## src/rtl/incubator_ctrl.sv

```systemverilog
// Incubator climate controller: hysteretic IDLE/HEAT/COOL mode FSM with a minimum dwell,
// a sensor-range FAULT mode with a debounced exit, and a stepped cooler fan level.
module incubator_ctrl #(
  parameter int TW          = 8,
  parameter int RW          = 4,
  parameter int HEAT_ON     = 15,
  parameter int HEAT_OFF    = 30,
  parameter int COOL_ON     = 35,
  parameter int COOL_OFF    = 25,
  parameter int FAN_LEVELS  = 3,
  parameter int FAN_STEP    = 5,
  parameter int RPS_BASE    = 2,
  parameter int RPS_INC     = 2,
  parameter int MIN_DWELL   = 4,
  parameter int T_MIN       = -40,
  parameter int T_MAX       = 100,
  parameter int FAULT_CLEAR = 3
) (
  input  logic                 clk,
  input  logic                 reset,
  input  logic                 t_valid,
  input  logic signed [TW-1:0] T,
  output logic                 heater_on,
  output logic                 cooler_on,
  output logic [RW-1:0]        cooler_rps,
  output logic [1:0]           mode,
  output logic                 fault
);

  localparam int EW = TW + 4;
  localparam int LW = $clog2(FAN_LEVELS + 1);
  localparam int DW = $clog2(MIN_DWELL + 1);
  localparam int FW = $clog2(FAULT_CLEAR + 1);

  localparam logic signed [EW-1:0] P_HEAT_ON  = EW'(HEAT_ON);
  localparam logic signed [EW-1:0] P_HEAT_OFF = EW'(HEAT_OFF);
  localparam logic signed [EW-1:0] P_COOL_ON  = EW'(COOL_ON);
  localparam logic signed [EW-1:0] P_COOL_OFF = EW'(COOL_OFF);
  localparam logic signed [EW-1:0] P_FAN_STEP = EW'(FAN_STEP);
  localparam logic signed [EW-1:0] P_T_MIN    = EW'(T_MIN);
  localparam logic signed [EW-1:0] P_T_MAX    = EW'(T_MAX);
  localparam logic signed [EW-1:0] P_TWO      = EW'(2);

  typedef enum logic [1:0] {
    ST_IDLE  = 2'b00,
    ST_COOL  = 2'b01,
    ST_HEAT  = 2'b10,
    ST_FAULT = 2'b11
  } state_t;

  state_t          r_mode;
  logic [LW-1:0]   r_lvl;
  logic [DW-1:0]   r_dwell;
  logic [FW-1:0]   r_fcnt;

  state_t          w_nxt_mode;
  logic [LW-1:0]   w_nxt_lvl;
  logic [FW-1:0]   w_nxt_fcnt;
  logic [DW-1:0]   w_nxt_dwell;
  logic [RW-1:0]   w_nxt_rps;

  logic signed [EW-1:0] w_t_ext;
  logic signed [EW-1:0] w_lvl_s;
  logic signed [EW-1:0] w_up_thr;
  logic signed [EW-1:0] w_dn_thr;
  logic                 w_oor;
  logic                 w_dwell_ok;
  logic                 w_raise;
  logic                 w_lower;

  // Widened threshold arithmetic so extreme samples cannot wrap around
  assign w_t_ext    = {{4{T[TW-1]}}, T};
  assign w_lvl_s    = EW'(r_lvl);
  assign w_up_thr   = P_COOL_ON + w_lvl_s * P_FAN_STEP;
  assign w_dn_thr   = P_COOL_ON + (w_lvl_s - P_TWO) * P_FAN_STEP;
  assign w_oor      = (w_t_ext < P_T_MIN) || (w_t_ext > P_T_MAX);
  assign w_dwell_ok = (r_dwell == DW'(MIN_DWELL));
  assign w_raise    = (r_lvl < LW'(FAN_LEVELS)) && (w_t_ext > w_up_thr);
  assign w_lower    = (r_lvl >= LW'(2)) && (w_t_ext < w_dn_thr);
  assign mode       = r_mode;

  // Next-state decision: fault check first, then dwell-gated mode moves, then fan steps
  always_comb begin
    w_nxt_mode = r_mode;
    w_nxt_lvl  = r_lvl;
    w_nxt_fcnt = r_fcnt;
    if (t_valid) begin
      if (w_oor) begin
        w_nxt_mode = ST_FAULT;
        w_nxt_lvl  = LW'(0);
        w_nxt_fcnt = FW'(0);
      end else begin
        case (r_mode)
          ST_IDLE: begin
            if (w_dwell_ok && (w_t_ext < P_HEAT_ON)) begin
              w_nxt_mode = ST_HEAT;
            end else if (w_dwell_ok && (w_t_ext > P_COOL_ON)) begin
              w_nxt_mode = ST_COOL;
              w_nxt_lvl  = LW'(1);
            end else begin
              w_nxt_mode = ST_IDLE;
            end
          end
          ST_HEAT: begin
            if (w_dwell_ok && (w_t_ext > P_HEAT_OFF)) begin
              w_nxt_mode = ST_IDLE;
            end else begin
              w_nxt_mode = ST_HEAT;
            end
          end
          ST_COOL: begin
            if (w_dwell_ok && (w_t_ext < P_COOL_OFF)) begin
              w_nxt_mode = ST_IDLE;
              w_nxt_lvl  = LW'(0);
            end else if (w_raise) begin
              w_nxt_lvl = r_lvl + LW'(1);
            end else if (w_lower) begin
              w_nxt_lvl = r_lvl - LW'(1);
            end else begin
              w_nxt_lvl = r_lvl;
            end
          end
          ST_FAULT: begin
            if (r_fcnt == FW'(FAULT_CLEAR - 1)) begin
              w_nxt_mode = ST_IDLE;
              w_nxt_fcnt = FW'(0);
            end else begin
              w_nxt_fcnt = r_fcnt + FW'(1);
            end
          end
          default: begin
            w_nxt_mode = ST_IDLE;
            w_nxt_lvl  = LW'(0);
            w_nxt_fcnt = FW'(0);
          end
        endcase
      end
    end else begin
      w_nxt_mode = r_mode;
      w_nxt_lvl  = r_lvl;
      w_nxt_fcnt = r_fcnt;
    end
  end

  // Dwell counter and fan speed derived from the next state
  always_comb begin
    w_nxt_dwell = r_dwell;
    w_nxt_rps   = {RW{1'b0}};
    if (w_nxt_mode != r_mode) begin
      w_nxt_dwell = DW'(0);
    end else if (r_dwell != DW'(MIN_DWELL)) begin
      w_nxt_dwell = r_dwell + DW'(1);
    end else begin
      w_nxt_dwell = r_dwell;
    end
    if (w_nxt_lvl == LW'(0)) begin
      w_nxt_rps = {RW{1'b0}};
    end else begin
      w_nxt_rps = RW'(RPS_BASE + RPS_INC * int'(w_nxt_lvl));
    end
  end

  // State and registered actuator outputs
  always_ff @(posedge clk or negedge reset) begin
    if (!reset) begin
      r_mode     <= ST_IDLE;
      r_lvl      <= LW'(0);
      r_dwell    <= DW'(0);
      r_fcnt     <= FW'(0);
      heater_on  <= 1'b0;
      cooler_on  <= 1'b0;
      cooler_rps <= {RW{1'b0}};
      fault      <= 1'b0;
    end else begin
      r_mode     <= w_nxt_mode;
      r_lvl      <= w_nxt_lvl;
      r_dwell    <= w_nxt_dwell;
      r_fcnt     <= w_nxt_fcnt;
      heater_on  <= (w_nxt_mode == ST_HEAT);
      cooler_on  <= (w_nxt_mode == ST_COOL);
      cooler_rps <= w_nxt_rps;
      fault      <= (w_nxt_mode == ST_FAULT);
    end
  end

endmodule

```

## config.mk

```make
export PLATFORM = asap7
export DESIGN_NAME = incubator_ctrl
export DESIGN_NICKNAME = d
export VERILOG_FILES = /design/src/rtl/incubator_ctrl.sv
export SDC_FILE = /design/constraint.sdc
export NUM_CORES = 1
export LEC_CHECK = 0
export ABC_CLOCK_PERIOD_IN_PS = 800
export BUFFER_PORTS_ARGS = -buffer_cell BUFx2_ASAP7_75t_R
export CORE_ASPECT_RATIO = 1.75
export CORE_MARGIN = 1
export CORE_UTILIZATION = 50
export CORNER = BC
export DETAILED_ROUTE_END_ITERATION = 10
export PLACE_DENSITY = 0.72
export SETUP_SLACK_MARGIN = 20.0
export SLEW_MARGIN = 10
export SYNTH_ARGS = -nofsm -noshare
export SYNTH_HDL_FRONTEND = slang
export SYNTH_SLANG_ARGS = --single-unit
```

## constraint.sdc

```tcl
# times in ps, capacitances in fF
create_clock -name clk -period 800 [get_ports clk]
set_clock_uncertainty 10 [all_clocks]
set_input_delay 80 -clock clk [delete_from_list [all_inputs] [get_ports clk]]
set_output_delay 80 -clock clk [all_outputs]
set_load 3 [all_outputs]
```

## Word-level counts from Yosys, hierarchy flattened

Index checks and enable logic that the tools add are counted.
Widths: inputs -> output; s select.

| operators by class | value |
|---|---|
| $mul | 2 |
| reduce and logical (&&, ||, !) cells | 12 |
| magnitude comparators | 10 |
| eq/ne operators | 10 |
| muxes and demuxes | 22 |
| add/sub/neg operators | 8 |

Operator list:

| cell | count |
|---|---|
| $mux 2 | 16 |
| $eq 2x2->1 const B | 5 |
| $add 7x7->8 const A | 1 |
| $gt 8x6->1 const B | 1 |
| $gt 8x7->1 const B | 1 |
| $gt 8x8->1 | 1 |
| $gt 8x8->1 const B | 1 |
| $lt 8x5->1 const B | 1 |
| $lt 8x6->1 const B | 1 |
| $lt 8x7->1 const B | 1 |
| $lt 8x8->1 | 1 |
| $pmux 2 s4 | 1 |
| $add 6x5->7 const A | 1 |
| $mul 3x4->7 const B | 1 |
| $logic_and 1x1->1 | 6 |
| $mux 3 | 2 |
| $mul 2x3->5 const B | 1 |
| $add 2x1->2 const B | 2 |
| $add 2x3->4 const A | 1 |
| $eq 2x1->1 const B | 2 |
| $logic_not 2->1 | 2 |
| $mux 4 | 1 |
| $pmux 2 s2 | 1 |
| $reduce_bool 2->1 | 2 |
| other kinds (11) | 11 |

| storage, ports and cells | value |
|---|---|
| output and inout bits | 9 |
| register bits after elaboration | 16 |
| input port bits | 11 |
| word-level logic and storage cells | 72 |

## Longest topological paths before layout

Gate-level depths: netlist of the first run.

| logic depth | value |
|---|---|
| depth in word-level cells | 13 |
| depth in mapped cells | 11 |
| gate-level depth less buffers | 9 |

## Worst setup path before layout of the first run

OpenSTA, ideal clock, no wires.

| timing | value |
|---|---|
| kind | in2reg |
| start point | input port T[0] |
| end point | register r_dwell[0] |
| data required time | 775.1 ps |
| buffers on the path | 1 |
| arrival | 261.8 ps |
| setup slack | 513.3 ps |
| library setup time | 14.9 ps |
| stages | 9 |
| path through | BUFx2 > OA21x2 > OR3x1 > AOI221x1 > AND3x1 > AND3x1 > OA22x2 > OA21x2 > AND3x1 |

| between the ends | value |
|---|---|
| longest elaborated chain between the ends | 9 |
| elaborated cells between the ends (all ways) | 21 |
| classes of those cells | order compare (6); eq/ne (1); mux (8); reduce/logical (6) |

Ends and longest elaborated chain:

| element | line | text |
|---|---|---|
| start, declared | 22 | `input logic signed [TW-1:0] T,` |
| $gt 8x7->1 | 97 | `end else if (w_dwell_ok && (w_t_ext > P_COOL_ON)) begin` |
| $logic_and 1x1->1 | 97 |  |
| $mux 1 | 97 |  |
| $mux 2 | 95 | `if (w_dwell_ok && (w_t_ext < P_HEAT_ON)) begin` |
| $pmux 2 s4 | 93 | `case (r_mode)` |
| $mux 2 (*) | 88 | `if (w_oor) begin` |
| $mux 2 (*) | 87 | `if (t_valid) begin` |
| $ne 2x2->1 (*) | 149 | `if (w_nxt_mode != r_mode) begin` |
| $mux 3 or $reduce_bool 2->1 (tied branches) | n/a |  |
| end signal, assigned | 177 | `r_dwell <= w_nxt_dwell;` |
| end, declared | 53 | `logic [DW-1:0] r_dwell;` |

Mark *: on every way between the ends. The rest lies on a longest branch, timed or not.
A chain may end at the register's enable or synchronous reset.

## Worst setup path in the final report of the first run

| timing | value |
|---|---|
| start point | register r_lvl[1] |
| end point | register cooler_rps[2] |

| between the ends | value |
|---|---|
| longest elaborated chain between the ends | 13 |
| elaborated cells between the ends (all ways) | 24 |
| classes of those cells | add/sub (6); mul (2); order compare (4); mux (9); reduce/logical (3) |

Ends and longest elaborated chain:

| element | line | text |
|---|---|---|
| start, declared | 52 | `logic [LW-1:0] r_lvl;` |
| start signal, assigned | 176 | `r_lvl <= w_nxt_lvl;` |
| $sub 2x2->3 | 75 | `assign w_dn_thr = P_COOL_ON + (w_lvl_s - P_TWO) * P_FAN_STEP;` |
| $mul 3x4->7 | 75 |  |
| $add 7x7->8 | 75 |  |
| $lt 8x8->1 | 79 | `assign w_lower = (r_lvl >= LW'(2)) && (w_t_ext < w_dn_thr);` |
| $logic_and 1x1->1 | 79 |  |
| $mux 2 | 117 | `end else if (w_lower) begin` |
| $mux 2 | 115 | `end else if (w_raise) begin` |
| $mux 2 | 112 | `if (w_dwell_ok && (w_t_ext < P_COOL_OFF)) begin` |
| $pmux 2 s2 | 93 |  |
| $mux 2 | 88 |  |
| $mux 2 (*) | 87 |  |
| $add 2x3->4 or $logic_not 2->1 (tied branches) | 159, 156 |  |
| $mux 4 (*) | 156 | `if (w_nxt_lvl == LW'(0)) begin` |
| named net w_nxt_rps[2] | 60 | `logic [RW-1:0] w_nxt_rps;` |
| end signal, assigned | 172 | `cooler_rps <= {RW{1'b0}};` |
| end signal, assigned | 181 | `cooler_rps <= w_nxt_rps;` |
| end, declared | 25 | `output logic [RW-1:0] cooler_rps,` |

Mark *: on every way through the listed nets, which the timed path passes. The rest lies on a longest branch.

==> flow_metrics.py, run 1 <==
metrics = {
    "detailed_routing": {
        "firstDrtPassIters": 2,
        "postRouteAntennaNets": 0,
        "drc": 0,
        "wirelength_um": 320,
        "vias_per_cell": 5.79,
        "num_vias": 1378,
        "first_iter_violations": 11,
        "wl_per_cell_um": 1.34,
    },
    "logic_synthesis": {
        "synth.largest_area_cell": "DFFASRHQNx1",
        "syn_inst": 155,
        "synth-seq-cells": 15,
        "synthTopCellsByCount": "INVx1 (18), DFFASRHQNx1 (15), OA21x2 (15)",
        "netlist-cell-type-count": 38,
        "ys_seq_area_share_pct": 29.9,
        "synth_area_leaders": "DFFASRHQNx1 (30%), OA21x2 (8.0%), AO21x1 (6.4%)",
        "synth_most_common_cell": "INVx1",
        "syn-cell-area_sq_um": 19.0,
        "syn_area_per_cell_sq_um": 0.123,
        "netlist.area_leader.share_pct": 29.9,
        "ys.flop_type": "DFFASRHQNx1",
        "synth-async-reset-ratio_pct": 100,
        "yosysWarnings": 1,
    },
    "status": {
        "status": "completed",
    },
    "critical_path": {
        "worstSetupPathType": "flop to flop",
        "max_stage_delay_ps": 82,
        "critical_path.max_fanout": 17,
        "crit_slowest_cell": "DFFASRHQNx1",
        "cp_data_arrival_time_ps": 309,
        "crit_required_ps": 810,
        "cp_cell_sequence": "OR3x4 -> AND5x1 -> OA211x2 -> NOR2x1 -> OR4x2 -> AO32x1 -> AOI21x1 -> XNOR2x2",
        "cp-start-kind": "flop",
        "end_kind": "flop",
    },
    "die": {
        "num_rows": 29,
        "chipWidth_um": 6.66,
        "dieArea_sq_um": 67.7,
        "ios": 20,
        "core_area_sq_um": 35.9,
        "die_h_um": 10.2,
        "initial_core_util_pct": 53.0,
    },
    "timing": {
        "timing.final.crit_share_pct": 37.4,
        "setup_viol": 0,
        "rsz0062_at_grt": "false",
        "hold_violations": 0,
        "slew_headroom_pct": 69.2,
        "layout_setup_ws_ps": 500,
        "worst_pin_slew_ps": 98.4,
        "tns_ps": 0,
        "fin_crit_ps": 300,
        "fmax_mhz": 3340,
        "final_max_slew_viol_count": 0,
    },
    "power": {
        "vdd_drop_max_mv": 2.25,
        "leakagePower_nw": 11.5,
        "p_per_area_nw_per_um2": 8180,
    },
    "finish": {
        "syn_to_final_growth_pct": 14.6,
        "drive_above_1_share_pct": 36.7,
        "num_antenna_cells": 0,
        "fin_nets": 192,
        "stdcell_count": 238,
        "fill_cells": 230,
        "fin_area_sq_um": 21.8,
    },
    "cts": {
        "cts_tree": "built",
        "cts-root-buf": "BUFx2",
        "cts_buffer_depth": 2,
        "clock_latency_ps": 31,
        "cts_resized": 0,
        "clk_pin_slew_worst_paths_ps": 18,
        "cts-buffers-inserted": 3,
        "htreeDepth": 1,
        "cts.sinks": 15,
        "cts_hold_buf": 0,
        "post-cts-setup-buffer-count": 0,
    },
    "global_routing": {
        "gr-total-overflow": 0,
        "grt_start_max_net_pins": 18,
        "grtUsageTotal_pct": 6.35,
        "grt_pass1_wl_um": 546,
        "grt_pass1_vias": 1320,
    },
    "hold_path": {
        "hold_path.class": "input port to asynchronous set/reset pin",
    },
    "place": {
        "dp_hpwl_um": 274,
        "place_congestion": 0.529,
        "place_area_sq_um": 21.5,
        "dp_slack_ps": 499,
        "numPlacedInstances": 234,
        "port_buffers": 18,
    },
    "job": {
        "maxCapViolations": 0,
    },
}
## report_power, final
| part | switching, mW | total [mW] | leakage, nW | internal [mW] |
|---|---|---|---|---|
| combinational | 0.0476 | 0.103 | 9.70 | 0.0553 |
| sequential | 0.0179 | 0.0605 | 1.67 | 0.0426 |
| clock | 0.00830 | 0.0150 | 0.174 | 0.00665 |
| total | 0.0738 | 0.178 | 11.5 | 0.105 |
## cell families (layout without fill, tap and decap cells)
group	count (synthesis)	after routing	synth area share, %
simple gates	57	57	28.8
compound gates	46	46	26.7
buf+inv	31	42	10.8
flops	15	15	29.9
xor+xnor	4	4	3.37
other cells	2	16	0.459
## flip-flops by register name, indices dropped and copies added (netlist names)
name,flops
r_fcnt,2
cooler_on,1
heater_on,1
fault,1
r_dwell,3
cooler_rps,3
r_lvl,2
mode,2
## worst max-delay path: cells and delay by family, from the launching register on
| family | cells | cell delay [ps] |
|---|---|---|
| AOI/OAI and AO/OA | 3 | 63 |
| xor gates and xnor gates | 1 | 24 |
| and+or+nand+nor | 4 | 105 |
| DFF | 1 | 82 |
## per-stage QoR
stage	utilization, %	power, mW	hold slack (ps)
after global routing	60.7	0.185	41.5
final	60.7	0.178	41.4
after floorplan	-	0.158	38.3
after CTS	60.7	0.179	41.2
after global placement	59.9	0.163	40.8
after detailed placement	59.9	0.165	41.4
## metal layers
layer  share of wire [%]  track usage, %  routed length (um)  vias to the layer above
M7                     0               0                   0                        -
M6                     0               0                   0                        0
M5                   4.1            2.93                  13                        0
M4                   4.7           0.960                  15                       12
M3                    60            15.8                 191                       56
M2                    31            10.4                 100                      743
M1                     -               -                   -                      567
## final timing paths
| kind | depth (start not counted) | from | slack [ps] | to |
|---|---|---|---|---|
| setup reg to reg | 8 | r_lvl[1] | 500 | cooler_rps[2] |
| setup / recovery | 8 | r_lvl[1] | 500 | cooler_rps[2] |
| hold reg to reg | 1 | r_dwell[0] | 42 | r_dwell[0] |
| hold / removal | 1 | reset | 41 | fault |
| min in group clk | 1 | r_dwell[0] | 42 | r_dwell[0] |
| max in group asynchronous | 1 | reset | 728 | r_lvl[1] |
## layout make-up
class	count	area [sq um]	area share, %
sequential	15	5.69	26.1
tap	58	1.69	7.75
tie	16	0.700	3.21
clock buffer	4	0.292	1.34
multi-input combinational	107	11.2	51.4
timing repair buffer	18	1.31	6.02
inverter	20	0.919	4.21
## placed cells by master (no fill, tap or decap)
master and count:
AND2x2 11, AND2x4 1, AND3x1 10, AND4x1 4
AND4x2 1, AND5x1 1, AO21x1 14, AO221x2 1
AO22x1 1, AO32x1 1, AOI211x1 2, AOI21x1 3
AOI221x1 1, AOI22x1 2, BUFx2 22, DFFASRHQNx1 15
INVx1 18, INVx2 1, INVx3 1, NAND2x1 3
NAND3x1 2, NOR2x1 8, NOR3x1 1, OA211x2 3
OA21x2 15, OA22x2 1, OAI21x1 2, OR2x2 3
OR3x1 9, OR3x4 1, OR4x2 1, OR5x1 1
TIEHIx1 15, TIELOx1 1, XNOR2x2 2, XOR2x2 2
Power figures use the tool's default switching activity.
==> run 2: changes to the inputs <==
Settings changed: ABC_CLOCK_PERIOD_IN_PS 800 to 260, PLACE_DENSITY 0.72 to 0.75.
Clock period 800 ps to 260 ps, I/O delays scaled along.
==> run 2 against run 1 <==
Compared with the run above: sequential power increased to 2.8 times the previous value; cell count grew 4.2%; register-to-register slack worse by 500 ps; routed wire length grew 6.3%; clock power rose to 3.2 times the previous value; via count rose by 3.8%; critical path depth increased by 1; first-iteration DRC count rose by 91%; critical path type unchanged; largest cell class unchanged; highest routed layer unchanged.
==> flow_metrics.py, run 2 (synthesis results as in run 1) <==
metrics = {
    "timing": {
        "slew_headroom_pct": 79.7,
        "timing.final.crit_share_pct": 99.9,
        "rsz0062_at_grt": "true",
        "final_max_slew_viol_count": 0,
        "worst_pin_slew_ps": 64.9,
        "setup_viol": 0,
        "hold_violations": 0,
        "fmax_mhz": 3850,
        "tns_ps": 0,
        "fin_crit_ps": 260,
    },
    "critical_path": {
        "r2r-start": "r_lvl[1]",
        "max_stage_delay_ps": 51,
        "r2r_slack_ps": 0.2,
        "cp-start-kind": "flop",
        "rr_worst_depth": 9,
        "crit_family": "compound AO/OA/AOI/OAI gates",
        "cp_cell_sequence": "BUFx6f -> XNOR2x2 -> AND3x1 -> OA21x2 -> OA21x2 -> OR4x2 -> AO32x1 -> AOI21x1 -> XNOR2x2",
        "worst-path-buf-inv": 1,
        "crit_slowest_cell": "DFFASRHQNx1",
        "timing.rr.end": "cooler_rps[2]",
        "cp_data_arrival_time_ps": 271,
        "crit_required_ps": 271,
        "worstSetupPathType": "flop to flop",
        "crit_start": "r_lvl[1]",
        "critical_path.max_fanout": 8,
        "end_kind": "flop",
    },
    "cts": {
        "cts-root-buf": "BUFx2",
        "clock_latency_ps": 32,
        "cts_tree": "built",
        "htreeDepth": 1,
        "clk_pin_slew_worst_paths_ps": 20,
        "cts_buffer_depth": 2,
        "cts.sinks": 15,
        "cts-buffers-inserted": 3,
    },
    "global_routing": {
        "grt_start_max_net_pins": 16,
        "grt_pass1_wl_um": 593,
        "grt_pass1_vias": 1461,
        "gr-total-overflow": 0,
        "grtUsageTotal_pct": 6.75,
    },
    "power": {
        "p_sw_uw": 238,
        "swShare_pct": 40.8,
        "p_int_uw": 345,
        "leakagePower_nw": 12.8,
        "power_frac_seq_pct": 29.2,
        "p_per_area_nw_per_um2": 25600,
        "comb_power_share_pct": 62.5,
        "pwr-share-clk_pct": 8.3,
        "power_uw": 583,
        "vdd_drop_max_mv": 6.26,
    },
    "die": {
        "chipWidth_um": 6.66,
        "ios": 20,
        "dieArea_sq_um": 67.7,
        "num_rows": 29,
        "die_h_um": 10.2,
        "core_area_sq_um": 35.9,
        "initial_core_util_pct": 53.0,
    },
    "job": {
        "maxCapViolations": 0,
    },
    "detailed_routing": {
        "first_iter_violations": 21,
        "wl_per_cell_um": 1.37,
        "vias_per_cell": 5.77,
        "postRouteAntennaNets": 0,
        "firstDrtPassIters": 3,
        "drc": 0,
        "num_vias": 1431,
        "wirelength_um": 340,
    },
    "finish": {
        "fin_util_pct": 63.4,
        "fin_nets": 202,
        "num_antenna_cells": 0,
        "fill_cells": 227,
        "drive_above_1_share_pct": 40.5,
        "final_common_cell": "BUFx2",
        "syn_to_final_growth_pct": 19.7,
        "layout_common_cells": "BUFx2 (24), INVx1 (18), OA21x2 (15), DFFASRHQNx1 (15), TIEHIx1 (15)",
        "reg.largest.list": "cooler_rps x3, r_dwell x3",
    },
    "place": {
        "dp_hpwl_um": 284,
        "place_congestion": 0.507,
        "port_buffers": 18,
    },
    "status": {
        "status": "completed",
    },
    "hold_path": {
        "hold_path.class": "input port to asynchronous set/reset pin",
    },
}
==> run 2: changes by cell type in the layout (fill, tap and decap cells not counted), sizes merged <==
| cell | change |
|---|---|
| BUF | +10 |
==> run 2: final cells by class <==
cell class              instances  area (sq um)  area share [%]
clock buffers                   4         0.292            1.28
inverters                      20         0.919            4.03
multi-input cells             107          11.2            49.3
flip-flops and latches         15          5.69            25.0
well taps                      58          1.69            7.42
tie cells                      16         0.700            3.07
repair buffers                 28          2.27            9.98
==> run 2: stage by stage <==
step / cell area [sq um] / hold slack (ps) / setup WS (ps) / instances
6_report: 22.8 / 8.83 / 0.160 / 248
3_3_place_gp: 22.2 / 20.8 / 2.33 / 241
3_5_place_dp: 22.2 / 20.9 / -1.05 / 241
5_1_grt: 22.8 / 9.99 / -4.93 / 248
2_1_floorplan: 19.8 / -0.903 / 0.939 / 169
4_1_cts: 22.8 / 9.48 / 2.79 / 248
==> run 2: worst max-delay path by stage <==
stage               endpoint  slack, ps  depth (start not counted)
2_1_floorplan  cooler_rps[2]        0.9                         10
3_3_place_gp   cooler_rps[2]          2                          9
3_5_place_dp   cooler_rps[2]         -1                          9
4_1_cts        cooler_rps[2]          3                          9
5_1_grt        cooler_rps[2]         -5                          9
6_report       cooler_rps[2]        0.2                          9
==> run 2: routing by layer <==
layer | GRT usage (%) | routed length, um
M7 | 0 | 0
M4 | 1.41 | 27
M3 | 16.0 | 201
M6 | 0 | 0
M5 | 2.55 | 10
M2 | 12.2 | 100
==> run 2: power by group through the flow <==
| stage | sequential, mW | combinational, mW | clock, mW |
|---|---|---|---|
| finish | 0.170 | 0.365 | 0.0481 |
| global route | 0.174 | 0.380 | 0.0504 |
| CTS | 0.170 | 0.363 | 0.0483 |
| detailed placement | 0.173 | 0.355 | 0 |
| global placement | 0.171 | 0.350 | 0 |
| floorplan | 0.155 | 0.340 | 0 |
==> run 2: repair_timing <==
item                                    4_1_cts  5_1_grt
hold buffers                                  2        0
hold endpoints to repair                     15        0
setup buffers                                 1        0
pin swaps                                     3        0
endpoints found under the setup margin        4        4
resized for setup                             0        1
==> run 2: worst reg2reg max path, stage by stage (launching register included) <==
cell	delay, ps
DFFASRHQNx1	51
BUFx6f	20
XNOR2x2	27
AND3x1	13
OA21x2	12
OA21x2	16
OR4x2	34
AO32x1	24
AOI21x1	18
XNOR2x2	24
